--- config.mk ---
export PLATFORM = asap7
export DESIGN_NAME = dram_lsu_flat
export DESIGN_NICKNAME = d
export VERILOG_FILES = /design/src/rtl/dram_lsu_pkg.sv /design/src/rtl/dram_lsu_if.sv /design/src/rtl/dram_lsu_load_format.sv /design/src/rtl/dram_lsu.sv /design/src/flat_wrapper.sv
export SDC_FILE = /design/constraint.sdc
export NUM_CORES = 1
export LEC_CHECK = 0
export BUFFER_PORTS_ARGS = -buffer_cell BUFx4_ASAP7_75t_R
export CORE_MARGIN = 1.2
export CORE_UTILIZATION = 30
export CORNER = BC
export DETAILED_ROUTE_END_ITERATION = 7
export GPL_TIMING_DRIVEN = 0
export PLACE_DENSITY = 0.57
export SYNTH_ARGS = -nofsm -noshare
export SYNTH_HDL_FRONTEND = slang
export SYNTH_SLANG_ARGS = --single-unit
--- constraint.sdc ---
# times in ps, capacitances in fF
create_clock -name clk -period 920 [get_ports clk]
set_clock_uncertainty 20 [all_clocks]
set_input_delay 230 -clock clk [delete_from_list [all_inputs] [get_ports clk]]
set_output_delay 230 -clock clk [all_outputs]
set_load 1 [all_outputs]
--- src/rtl/dram_lsu_pkg.sv ---
// rtl/dram_lsu_pkg.sv - shared funct3 codes, FSM states and decode helpers for the DRAM load/store unit.
package lsu_pkg;

    localparam logic [2:0] F3_B  = 3'b000;
    localparam logic [2:0] F3_H  = 3'b001;
    localparam logic [2:0] F3_W  = 3'b010;
    localparam logic [2:0] F3_BU = 3'b100;
    localparam logic [2:0] F3_HU = 3'b101;

    typedef enum logic [1:0] {
        IDLE   = 2'd0,
        SECOND = 2'd1,
        FINISH = 2'd2
    } lsu_state_e;

    function automatic logic [3:0] size_mask(input logic [2:0] funct3);
        case (funct3[1:0])
            2'b00:   return 4'b0001;
            2'b01:   return 4'b0011;
            default: return 4'b1111;
        endcase
    endfunction

    function automatic logic f3_legal(input logic we, input logic [2:0] funct3);
        if (we) begin
            return (funct3 == F3_B) || (funct3 == F3_H) || (funct3 == F3_W);
        end
        return (funct3 == F3_B) || (funct3 == F3_H) || (funct3 == F3_W) ||
               (funct3 == F3_BU) || (funct3 == F3_HU);
    endfunction

endpackage

--- src/rtl/dram_lsu_if.sv ---
// rtl/dram_lsu_if.sv - request/response and DRAM port bundle for the load/store unit.
interface dram_lsu_if #(
    parameter int ADDR_W = 10
);
    logic              req_valid;
    logic              req_ready;
    logic              req_we;
    logic [2:0]        req_funct3;
    logic [31:0]       req_addr;
    logic [31:0]       req_wdata;
    logic              rsp_valid;
    logic [31:0]       rsp_rdata;
    logic              rsp_err;
    logic [ADDR_W-1:0] mem_addr;
    logic              mem_wr_en;
    logic [3:0]        mem_wr_byte_en;
    logic [31:0]       mem_wr_data;
    logic [31:0]       mem_rd_data;

    modport master (
        output req_valid, req_we, req_funct3, req_addr, req_wdata, mem_rd_data,
        input  req_ready, rsp_valid, rsp_rdata, rsp_err,
               mem_addr, mem_wr_en, mem_wr_byte_en, mem_wr_data
    );

    modport slave (
        input  req_valid, req_we, req_funct3, req_addr, req_wdata, mem_rd_data,
        output req_ready, rsp_valid, rsp_rdata, rsp_err,
               mem_addr, mem_wr_en, mem_wr_byte_en, mem_wr_data
    );
endinterface

--- src/rtl/dram_lsu_load_format.sv ---
// rtl/dram_lsu_load_format.sv - aligns a two-word load window and sign/zero-extends to 32 bits.
module lsu_load_format
    import lsu_pkg::*;
(
    input  logic [63:0] data,
    input  logic [1:0]  off,
    input  logic [2:0]  funct3,
    output logic [31:0] rdata
);

    logic [31:0] shifted;

    assign shifted = 32'(data >> {off, 3'b000});

    always_comb begin
        case (funct3)
            F3_B:    rdata = {{24{shifted[7]}}, shifted[7:0]};
            F3_H:    rdata = {{16{shifted[15]}}, shifted[15:0]};
            F3_BU:   rdata = {24'h0, shifted[7:0]};
            F3_HU:   rdata = {16'h0, shifted[15:0]};
            default: rdata = shifted;
        endcase
    end

endmodule

--- src/rtl/dram_lsu.sv ---
// rtl/dram_lsu.sv - byte-addressed load/store unit in front of a word-addressed DRAM;
// word-crossing accesses are split into two beats.
module dram_lsu
    import lsu_pkg::*;
#(
    parameter int ADDR_W             = 10,
    parameter bit SUPPORT_MISALIGNED = 1'b1
) (
    input  logic       clk,
    input  logic       rst,
    dram_lsu_if.slave  bus
);

    lsu_state_e        state_q, state_d;
    logic              op_we_q, op_we_d;
    logic [2:0]        op_f3_q, op_f3_d;
    logic [1:0]        op_off_q, op_off_d;
    logic [ADDR_W-1:0] op_w_q, op_w_d;
    logic [3:0]        op_mask_hi_q, op_mask_hi_d;
    logic [31:0]       op_data_hi_q, op_data_hi_d;
    logic              op_err_q, op_err_d;
    logic              op_cross_q, op_cross_d;
    logic [31:0]       lo_q, lo_d;
    logic [ADDR_W-1:0] last_addr_q, last_addr_d;

    logic [ADDR_W-1:0] req_w;
    logic [1:0]        req_off;
    logic [3:0]        req_mask;
    logic [2:0]        req_size;
    logic              req_legal;
    logic              req_cross;
    logic              req_err;
    logic              req_split;
    logic [7:0]        req_mask8;
    logic [63:0]       req_data64;
    logic              can_accept;
    logic              req_fire;

    logic [ADDR_W-1:0] mem_addr_c;
    logic              mem_wr_en_c;
    logic [3:0]        mem_be_c;
    logic [31:0]       mem_wd_c;

    logic              rsp_valid_c;
    logic [63:0]       fmt_in;
    logic [31:0]       fmt_out;
    logic              unused_addr_hi;

    assign req_w      = bus.req_addr[ADDR_W+1:2];
    assign req_off    = bus.req_addr[1:0];
    assign req_mask   = size_mask(bus.req_funct3);
    assign req_size   = (req_mask == 4'b0001) ? 3'd1 :
                        (req_mask == 4'b0011) ? 3'd2 : 3'd4;
    assign req_legal  = f3_legal(bus.req_we, bus.req_funct3);
    // Illegal ops never split, so they always answer in the next cycle.
    assign req_cross  = req_legal && (({1'b0, req_off} + req_size) > 3'd4);
    assign req_err    = !req_legal || (req_cross && !SUPPORT_MISALIGNED);
    assign req_split  = req_cross && SUPPORT_MISALIGNED;
    assign req_mask8  = {4'h0, req_mask} << req_off;
    assign req_data64 = {32'h0, bus.req_wdata} << {req_off, 3'b000};

    assign can_accept = !rst && (state_q != SECOND);
    assign req_fire   = bus.req_valid && can_accept;

    assign unused_addr_hi = ^bus.req_addr[31:ADDR_W+2];

    always_comb begin
        state_d      = state_q;
        op_we_d      = op_we_q;
        op_f3_d      = op_f3_q;
        op_off_d     = op_off_q;
        op_w_d       = op_w_q;
        op_mask_hi_d = op_mask_hi_q;
        op_data_hi_d = op_data_hi_q;
        op_err_d     = op_err_q;
        op_cross_d   = op_cross_q;
        lo_d         = lo_q;
        mem_addr_c   = last_addr_q;
        mem_wr_en_c  = 1'b0;
        mem_be_c     = 4'h0;
        mem_wd_c     = 32'h0;

        if (state_q == SECOND) begin
            mem_addr_c = op_w_q + ADDR_W'(1);
            if (op_we_q) begin
                mem_wr_en_c = 1'b1;
                mem_be_c    = op_mask_hi_q;
                mem_wd_c    = op_data_hi_q;
            end else begin
                lo_d = bus.mem_rd_data;
            end
            state_d = FINISH;
        end else begin
            state_d = IDLE;
            if (req_fire) begin
                mem_addr_c  = req_w;
                mem_wr_en_c = bus.req_we && !req_err;
                if (mem_wr_en_c) begin
                    mem_be_c = req_mask8[3:0];
                    mem_wd_c = req_data64[31:0];
                end
                op_we_d      = bus.req_we;
                op_f3_d      = bus.req_funct3;
                op_off_d     = req_off;
                op_w_d       = req_w;
                op_mask_hi_d = req_mask8[7:4];
                op_data_hi_d = req_data64[63:32];
                op_err_d     = req_err;
                op_cross_d   = req_split;
                state_d      = req_split ? SECOND : FINISH;
            end
        end

        last_addr_d = mem_addr_c;
    end

    always_ff @(posedge clk or posedge rst) begin
        if (rst) begin
            state_q      <= IDLE;
            op_we_q      <= 1'b0;
            op_f3_q      <= 3'h0;
            op_off_q     <= 2'h0;
            op_w_q       <= '0;
            op_mask_hi_q <= 4'h0;
            op_data_hi_q <= 32'h0;
            op_err_q     <= 1'b0;
            op_cross_q   <= 1'b0;
            lo_q         <= 32'h0;
            last_addr_q  <= '0;
        end else begin
            state_q      <= state_d;
            op_we_q      <= op_we_d;
            op_f3_q      <= op_f3_d;
            op_off_q     <= op_off_d;
            op_w_q       <= op_w_d;
            op_mask_hi_q <= op_mask_hi_d;
            op_data_hi_q <= op_data_hi_d;
            op_err_q     <= op_err_d;
            op_cross_q   <= op_cross_d;
            lo_q         <= lo_d;
            last_addr_q  <= last_addr_d;
        end
    end

    // In FINISH the DRAM read port carries the last beat of the registered op.
    assign rsp_valid_c = (state_q == FINISH);
    assign fmt_in      = op_cross_q ? {bus.mem_rd_data, lo_q} : {32'h0, bus.mem_rd_data};

    lsu_load_format u_load_format (
        .data   (fmt_in),
        .off    (op_off_q),
        .funct3 (op_f3_q),
        .rdata  (fmt_out)
    );

    assign bus.req_ready      = can_accept;
    assign bus.rsp_valid      = rsp_valid_c;
    assign bus.rsp_err        = rsp_valid_c && op_err_q;
    assign bus.rsp_rdata      = (rsp_valid_c && !op_we_q && !op_err_q) ? fmt_out : 32'h0;
    assign bus.mem_addr       = mem_addr_c;
    assign bus.mem_wr_en      = mem_wr_en_c;
    assign bus.mem_wr_byte_en = mem_be_c;
    assign bus.mem_wr_data    = mem_wd_c;

endmodule
--- src/flat_wrapper.sv ---
// flat-port wrapper written by rule: the top's interface ports become plain ports
module dram_lsu_flat import lsu_pkg::*;
#(
    parameter int ADDR_W             = 10,
    parameter bit SUPPORT_MISALIGNED = 1'b1
)
  (clk, rst, bus_req_valid, bus_req_we, bus_req_funct3, bus_req_addr, bus_req_wdata, bus_mem_rd_data, bus_req_ready, bus_rsp_valid, bus_rsp_rdata, bus_rsp_err, bus_mem_addr, bus_mem_wr_en, bus_mem_wr_byte_en, bus_mem_wr_data);
  dram_lsu_if #(.ADDR_W(ADDR_W)) bus_i ();
  input  logic clk;
  input  logic rst;
  input wire logic [$bits(bus_i.req_valid)-1:0] bus_req_valid;
  input wire logic [$bits(bus_i.req_we)-1:0] bus_req_we;
  input wire logic [$bits(bus_i.req_funct3)-1:0] bus_req_funct3;
  input wire logic [$bits(bus_i.req_addr)-1:0] bus_req_addr;
  input wire logic [$bits(bus_i.req_wdata)-1:0] bus_req_wdata;
  input wire logic [$bits(bus_i.mem_rd_data)-1:0] bus_mem_rd_data;
  output wire logic [$bits(bus_i.req_ready)-1:0] bus_req_ready;
  output wire logic [$bits(bus_i.rsp_valid)-1:0] bus_rsp_valid;
  output wire logic [$bits(bus_i.rsp_rdata)-1:0] bus_rsp_rdata;
  output wire logic [$bits(bus_i.rsp_err)-1:0] bus_rsp_err;
  output wire logic [$bits(bus_i.mem_addr)-1:0] bus_mem_addr;
  output wire logic [$bits(bus_i.mem_wr_en)-1:0] bus_mem_wr_en;
  output wire logic [$bits(bus_i.mem_wr_byte_en)-1:0] bus_mem_wr_byte_en;
  output wire logic [$bits(bus_i.mem_wr_data)-1:0] bus_mem_wr_data;
  assign bus_i.req_valid = bus_req_valid;
  assign bus_i.req_we = bus_req_we;
  assign bus_i.req_funct3 = bus_req_funct3;
  assign bus_i.req_addr = bus_req_addr;
  assign bus_i.req_wdata = bus_req_wdata;
  assign bus_i.mem_rd_data = bus_mem_rd_data;
  assign bus_req_ready = bus_i.req_ready;
  assign bus_rsp_valid = bus_i.rsp_valid;
  assign bus_rsp_rdata = bus_i.rsp_rdata;
  assign bus_rsp_err = bus_i.rsp_err;
  assign bus_mem_addr = bus_i.mem_addr;
  assign bus_mem_wr_en = bus_i.mem_wr_en;
  assign bus_mem_wr_byte_en = bus_i.mem_wr_byte_en;
  assign bus_mem_wr_data = bus_i.mem_wr_data;
  dram_lsu #(.ADDR_W(ADDR_W), .SUPPORT_MISALIGNED(SUPPORT_MISALIGNED)) u_core (.clk(clk), .rst(rst), .bus(bus_i));
endmodule
==> results.md, run 1 <==
Global route:
- The first global-routing pass estimated 4520 um of wire.
- The pin count of the biggest net entering global routing is 41.
- The layer carrying the most global-route usage is M2.
- The via count of the first global-routing pass is 7779.
- The overall routing resource usage is 8.74%.
- In the global route stage, M3 resource usage came out at 16.5%.
- The M2 track demand over resource is 21.5%.
- For this run the aggregate overflow at the end of global routing stands at 0.
- Global routing consumed, on the M4 layer, 2.07% of the routing resources.

Timing:
- The count of pins over their slew limit was 0.
- Adding up every negative setup slack in the final design gives 0 ps.
- The final hold violation count is 0.
- Setup repair after global routing left no endpoint under its margin.
- Based on the critical path, the design can be clocked at up to 1360 MHz.
- The total setup violations reported at the end of the flow is 0.
- The share of the clock period used by the worst path after layout is 80.0%.
- Across all hold checks on the routed design, the worst slack comes to 21.9 ps.
- For the pin with the worst max-slew slack, the measured transition is 64.5 ps.
- Headroom to the max-slew limit came out at 79.8%.
- The smallest clock period supported by the final layout is computed as 736 ps.

Pwr:
- The leakage component of the power is 73.8 nW.
- The areal power density over the cells is 4200 nW/um2.
- VDD sags by at most 0.000967 V.

Yosys:
- The netlist uses 28 different library cells.
- Of the synthesized area, sequential elements account for 34.7%.
- The flop and latch count out of synthesis is 89.
- After technology mapping, the gate count stands at 774.
- After synthesis, the mean cell area works out to 0.126 um2.
- For this run, the number of Yosys warnings is 1.
- The cell area that synthesis handed to floorplanning was 97.2 um2.

Drt:
- After detailed routing, the total wire length is 3070 um.
- The routed layout has 8763 vias.
- The detailed router finished its first iteration with 221 violations.
- For this run, design rule violations remaining after detail routing come to 0.
- Dividing the detail-routed via count by the number of cells gives 7.46.
- The number of detailed-route iterations in the first pass is 4.
- Dividing the detail-routed wire length by the instance count gives 2.61 um.
- In this run the remaining antenna-violating nets after routing total 0.

Final layout:
- The number of antenna diodes in the final layout is 0.
- Cells with a size suffix above 1 make up 47.3% of the layout.
- After the last flow step, the layout net total stands at 1141.
- Cells fill 38.9% of the core in the end.
- The most frequent standard cell in the layout excluding fill and tap cells is BUFx4.
- The top cell types in the final layout, fill and taps aside, are BUFx4, AO21x1, DFFASRHQNx1, TIEHIx1.
- The synthesis-to-layout area growth is 27.9%.
- The number of fillers in the final layout is 1707.

Worst setup path:
- STA puts the critical path data required time at 670 ps.
- STA classifies the critical path endpoint as a primary output.
- The startpoint type of the worst setup path is a primary input.
- Along the worst path, the maximum fanout reaches 40.
- The worst path arrival time is 486 ps.
- The worst setup path category is in -> out.

Clock network:
- The tree is rooted in a BUFx4.
- The quantity of hold-fixing buffers added after cts is 0.
- The longest clock path from root to sink contains 2 buffers.
- The number of clock sinks seen by CTS is 89.
- The total number of H-tree levels is 3.
- Once the clock tree was built, the resizer swapped 0 gates to a different size.
- After clock tree synthesis, the clock-pin slew on the worst setup and hold paths is 22 ps.
- For the worst-skew pair, the clock arrives at the later sink with an insertion delay of 50 ps.
- The number of setup buffers added after CTS is 0.
- Counting the buffers created by CTS gives 9.
- The clock tree from TritonCTS is built.

Die:
- The site row count is 66.
- The height of the die is 20.4 um.
- From left edge to right edge, the die measures 20.4 um.
- Pin placement for this block handled 185 I/O pins.
- The die area is 416 um2.
- The floorplan core area is 319 um2.
- The initial utilization of the core area, before any placement, comes to 30.4%.

Run status:
- The flow ran to the end, and the final reports show no timing, DRC or antenna violations.

Place:
- The count of buffers inserted at the top-level ports is 163.
- The placer's final routability congestion estimate is 0.568.
- Detailed placement finished with a half-perimeter wire length of 2390 um.

Run:
- The tool flagged a number of max-cap violations equal to 0.

Min path:
- The class of the most critical hold timing path is reg -> reg.
## cells in the mapped netlist (all sizes together)
| cell | number | share of area [%] |
|---|---|---|
| AO21 | 120 | 11 |
| DFFASRHQN | 89 | 35 |
| NAND2 | 87 | 7.8 |
| OA21 | 87 | 9.1 |
| AND2 | 78 | 7.0 |
| BUF | 65 | 5.0 |
| OA211 | 43 | 5.2 |
| INV | 42 | 1.9 |
| AND3 | 29 | 2.6 |
| OR3 | 28 | 2.6 |
| AO32 | 19 | 2.3 |
| OR2 | 17 | 1.5 |
| AO22 | 16 | 2.2 |
| NOR2 | 11 | 0.99 |
| AO221 | 9 | 1.3 |
| AO222 | 8 | 1.4 |
| AOI21 | 7 | 0.84 |
| AND4 | 5 | 0.52 |
| XOR2 | 5 | 0.82 |
| OAI21 | 4 | 0.48 |
| AO31 | 2 | 0.48 |
| AO33 | 1 | 0.15 |
| AOI211 | 1 | 0.18 |
| TIEHI | 1 | 0.045 |
## power breakdown
part | internal (W) | total (W) | switching [W] | leakage [nW]
sequential | 0.000171 | 0.000199 | 0.0000274 | 10.4
clock | 0.0000439 | 0.0000998 | 0.0000559 | 1.52
combinational | 0.000124 | 0.000223 | 0.0000991 | 61.9
total | 0.000339 | 0.000522 | 0.000182 | 73.8
## per-stage QoR
stage | cells | cell area (um2) | worst slack (ps) | power (W)
6_report | 1175 | 124 | 184 | 0.000522
2_1_floorplan | 862 | 101 | 73.6 | 0.000375
3_5_place_dp | 1159 | 122 | 194 | 0.000424
3_3_place_gp | 1157 | 122 | -59.0 | 0.000424
5_1_grt | 1175 | 124 | 175 | 0.000538
4_1_cts | 1175 | 124 | 192 | 0.000523
## worst paths after layout
path	start	to	slack, ps	cells after the start
setup reg to reg	u_core.op_w_q[0]	u_core.last_addr_q[9]	657	6
max in group asynchronous	rst	u_core.op_data_hi_q[11]	620	4
hold reg to reg	u_core.op_w_q[9]	u_core.op_w_q[9]	22	1
setup / recovery	rst	bus_mem_wr_data[14]	184	10
min in group asynchronous	rst	u_core.lo_q[0]	174	2
hold / removal	u_core.op_w_q[9]	u_core.op_w_q[9]	22	1
## logic make-up (layout without fill, tap and decap cells)
family,after synthesis,in the layout,share of synthesized area [%]
xor+xnor,5,5,0.825
compound gates,317,317,34.5
buf+inv,107,288,6.90
flops,89,89,34.7
other cells,1,89,0.0450
simple gates,255,255,23.1
## sequential cells by signal, summed over array words and instances (netlist names), 2 cells and up
signal	cells
u_core.op_data_hi_q	24
u_core.op_f3_q	3
u_core.op_mask_hi_q	3
u_core.last_addr_q	10
u_core.op_w_q	10
u_core.op_off_q	2
u_core.lo_q	32
u_core.state_q	2
## worst max-delay path: stages
cell and delay (ps):
BUFx4 15, INVx2 23, BUFx16f 31, OA211x2 35, BUFx3 19, AND3x1 21
BUFx2 24, BUFx2 25, AO32x1 27, BUFx4 20
## metal layers
layer / part of all wire, % / wire length [um]
M4: 9.7 / 297
M3: 45 / 1390
M2: 40 / 1230
M5: 4.7 / 143
M6: 0 / 0
M7: 0 / 0
## cell type report
cell class / count / area [um2] / share of cell area (%)
multi-input combinational: 577 / 56.7 / 45.6
sequential: 89 / 33.7 / 27.1
timing repair buffer: 165 / 17.3 / 13.9
buffer: 65 / 4.86 / 3.91
tie: 89 / 3.89 / 3.13
tap: 132 / 3.85 / 3.10
inverter: 42 / 1.87 / 1.50
clock buffer: 12 / 1.50 / 1.21
clock inverter: 4 / 0.598 / 0.481
No activity file was read; power rests on OpenSTA's default activity.
==> run 2: changes to the inputs <==
--- a/config.mk
+++ b/config.mk
@@ -11,7 +11,7 @@
 export CORNER = BC
 export DETAILED_ROUTE_END_ITERATION = 7
 export GPL_TIMING_DRIVEN = 0
-export PLACE_DENSITY = 0.57
+export PLACE_DENSITY = 0.59
 export SYNTH_ARGS = -nofsm -noshare
 export SYNTH_HDL_FRONTEND = slang
 export SYNTH_SLANG_ARGS = --single-unit
==> constraint.sdc (replaced) <==
# times in ps, capacitances in fF
create_clock -name clk -period 660 [get_ports clk]
set_clock_uncertainty 20 [all_clocks]
set_input_delay 165 -clock clk [delete_from_list [all_inputs] [get_ports clk]]
set_output_delay 165 -clock clk [all_outputs]
set_load 1 [all_outputs]
==> run 2 against run 1 <==
  * Worst setup slack got worse by 160 ps
  * Global-route usage barely moved
  * First-iteration DRC count fell by 0.45%
  * Sequential power rose by 39%
  * Final area fell by 0.49%
  * Combinational power rose by 39%
  * Critical endpoint is now bus_mem_wr_byte_en[1]
==> results.md, run 2 (synthesis gave the netlist of run 1 again) <==
Drt:
- The routed wire length on M4 came to 343 um (was 297 um).
- The total routed wirelength is 3050 um (was 3070 um).
- The total length of routed M3 wires was 1370 um (was 1390 um).
- The remaining antenna violation count was 0 (unchanged).
- The total via count after detailed routing came to 8810 (was 8763).
- The number of detailed-route iterations in the first pass is 4 (unchanged).
- The average vias per placed instance is 7.51 (was 7.46).
- The routed length on M2 was 1160 um (was 1230 um).
- The remaining routing DRC violations was 0 (unchanged).
- The top layer reached by signal wires is M5 (unchanged).
- The count of routing violations after the opening detailed-route iteration is 220 (was 221).
- The routed length per placed instance was 2.60 um (was 2.61 um).

Clock network:
- The total number of H-tree levels is 3 (unchanged).
- The number of clock sinks seen by CTS is 89 (unchanged).
- The clock tree buffer depth is 2 (unchanged).
- The clock buffer count from CTS was 9 (unchanged).
- The quantity of hold-fixing buffers added after cts is 0 (unchanged).
- The clock tree from TritonCTS is built (unchanged).
- The cell at the root of the clock tree is BUFx4 (unchanged).
- The register clock-pin slew on the reported worst setup and hold paths came to 20 ps (was 22 ps).
- The worst-skew pair later-pin latency was 51 ps (was 50 ps).

Timing:
- Timing would allow up to 1580 MHz.
- The pin slew with the least headroom to its limit is 101 ps (was 64.5 ps).
- In the finished design, the share of the clock period the worst path needs comes to 95.9%.
- The tightest hold margin is 21.4 ps (was 21.9 ps).
- The total negative slack for setup checks is 0 ps (unchanged).
- Setup repair after global routing missed its margin: false (unchanged).
- The relative slew slack is 68.4% (was 79.8%).
- The total setup violations reported at the end of the flow is 0 (unchanged).
- Subtracting the final worst setup slack from the clock period gives 633 ps.
- The final hold violation count is 0 (unchanged).
- The count of pins over their slew limit was 0 (unchanged).

Min path:
- The class of the most critical hold timing path was reg -> reg (unchanged).
- The worst hold endpoint was u_core.op_w_q[9] (unchanged).
- The number of instances on the worst hold path was 1 (unchanged).
- The startpoint of the most critical hold path is u_core.op_w_q[9] (unchanged).

Worst setup path:
- The terminus of the critical flop-to-flop path is u_core.last_addr_q[9] (unchanged).
- The minimum setup slack among reg-to-reg paths is 400 ps (was 657 ps).
- The worst setup path category was in -> out (unchanged).
- The slowest cell on the critical path is BUFx16f (was OA211x2).
- The kind of cell adding the most delay to the critical path is buffers and inverters (unchanged).
- The path depth of the worst reg2reg path is 6 (unchanged).
- The maximum single-stage delay on the critical path is 38 ps (was 35 ps).
- The startpoint type of the worst setup path is a primary input (unchanged).
- The maximum fanout along the worst path was 55 (was 40).
- Crit path cell chain: BUFx4 -> INVx3 -> BUFx16f -> OA211x2 -> BUFx3 -> AND3x1 -> BUFx2 -> BUFx2 -> AO32x1 -> BUFx4 (was BUFx4 -> INVx2 -> BUFx16f -> OA211x2 -> BUFx3 -> AND3x1 -> BUFx2 -> BUFx2 -> AO32x1 -> BUFx4).
- The worst path arrival time came to 448 ps (was 486 ps).
- The worst reg2reg path startpoint is u_core.op_w_q[0] (unchanged).
- The data required time at the worst endpoint came to 475 ps (was 670 ps).
- The capturing element type of the critical path is a primary output (unchanged).
- The count of buffer and inverter cells on the critical path is 7 (unchanged).
- The total stage count of the critical path came to 10 (unchanged).

Global route:
- The pin count of the biggest net entering global routing is 92 (was 41).
- The global-route wire length before repair is 4520 um (about the same).
- The via count of the first global-routing pass is 7911 (was 7779).
- The global-route congestion overflow total was 0 (unchanged).
- The overall routing resource usage is 8.75% (was 8.74%).

Final layout:
- Largest registers: u_core.lo_q x32, u_core.op_data_hi_q x24 (unchanged).
- The synthesis-to-layout area growth was 27.2% (was 27.9%).
- The largest register by flop count was u_core.lo_q (unchanged).
- The number of nets in the layout is 1140 (was 1141).
- The most frequent standard cell in the layout excluding fill and tap cells is BUFx4 (unchanged).
- The diode insertion count for antenna repair is 0 (unchanged).
- The share of cells above drive strength 1 is 47.2% (was 47.3%).
- The total area of multi-input combinational cells is 56.7 um2 (unchanged).
- The register cell area after layout is 33.7 um2 (unchanged).
- Highest-count cells in the layout ignoring fill and taps: BUFx4, AO21x1, DFFASRHQNx1, TIEHIx1 (unchanged).
- The number of flip-flops in the largest register is 32 (unchanged).
- The number of fillers in the final layout is 1665 (was 1707).
- The design area is 124 um2 (about the same).

Place:
- The count of buffers inserted at the top-level ports is 163 (unchanged).
- The placer's final routability congestion estimate came to 0.603 (was 0.568).
- The area after detailed placement is 122 um2 (about the same).
- The post-DP HPWL is 2350 um (was 2390 um).

Die:
- The number of top-level pins is 185 (unchanged).
- The site row count is 66 (unchanged).
- The floorplan core area is 319 um2 (unchanged).
- The die boundary width is 20.4 um (unchanged).
- The die area was 416 um2 (unchanged).
- The height of the die came to 20.4 um (unchanged).
- The starting utilization of the core area was 30.4% (unchanged).

Pwr:
- The leakage component of the power is 73.2 nW (was 73.8 nW).
- The maximum ir drop on the vdd rail is 0.00132 V (was 0.000967 V).
- The areal power density over the cells is 5770 nW/um2 (was 4200 nW/um2).

Run:
- The count of maximum capacitance violations was 0 (unchanged).

Run status:
- Outcome: finished, final reports clean (unchanged).
[run 2: stage by stage]
step	power, W	util [%]	setup slack (ps)	cells
6_report	0.000713	38.7	27.1	1173
3_5_place_dp	0.000590	38.1	-45.3	1157
3_3_place_gp	0.000589	38.1	-45.4	1157
2_1_floorplan	0.000521	-	54.9	862
5_1_grt	0.000738	38.7	15.7	1173
4_1_cts	0.000713	38.6	2.16	1172
[run 2: worst max path at each step]
stage / from / slack [ps] / end
final: rst / 27 / bus_mem_wr_byte_en[1]
after global routing: rst / 16 / bus_mem_wr_byte_en[1]
after CTS: rst / 2 / bus_mem_wr_byte_en[1]
after detailed placement: rst / -45 / bus_mem_wr_data[14]
after global placement: rst / -45 / bus_mem_wr_byte_en[1]
after floorplan: rst / 55 / bus_mem_wr_byte_en[1]
[run 2: cell type report]
cell class,count,share of cell area [%]
Buffer,65,3.93
Clock buffer,10,0.884
Clock inverter,5,0.566
Inverter,42,1.52
Multi-Input combinational cell,577,45.9
Sequential cell,89,27.3
Tap cell,132,3.11
Tie cell,89,3.15
Timing Repair Buffer,164,13.7
[run 2: power by group]
group	total, W	internal (W)	switching, W
Sequential	0.000277	0.000238	0.0000383
Combinational	0.000310	0.000172	0.000137
Clock	0.000127	0.0000455	0.0000813
Total	0.000713	0.000456	0.000257
[run 2: metal layers]
metal	vias up	track usage, %
M1	3182	-
M6	0	0
M4	141	2.68
M2	4808	20.9
M7	-	0
M5	0	3.30
M3	679	16.1
[run 2: timing repair]
action	CTS	global route
endpoints found under the setup margin	38	0
setup buffers	0	0
gates resized for setup	1	0
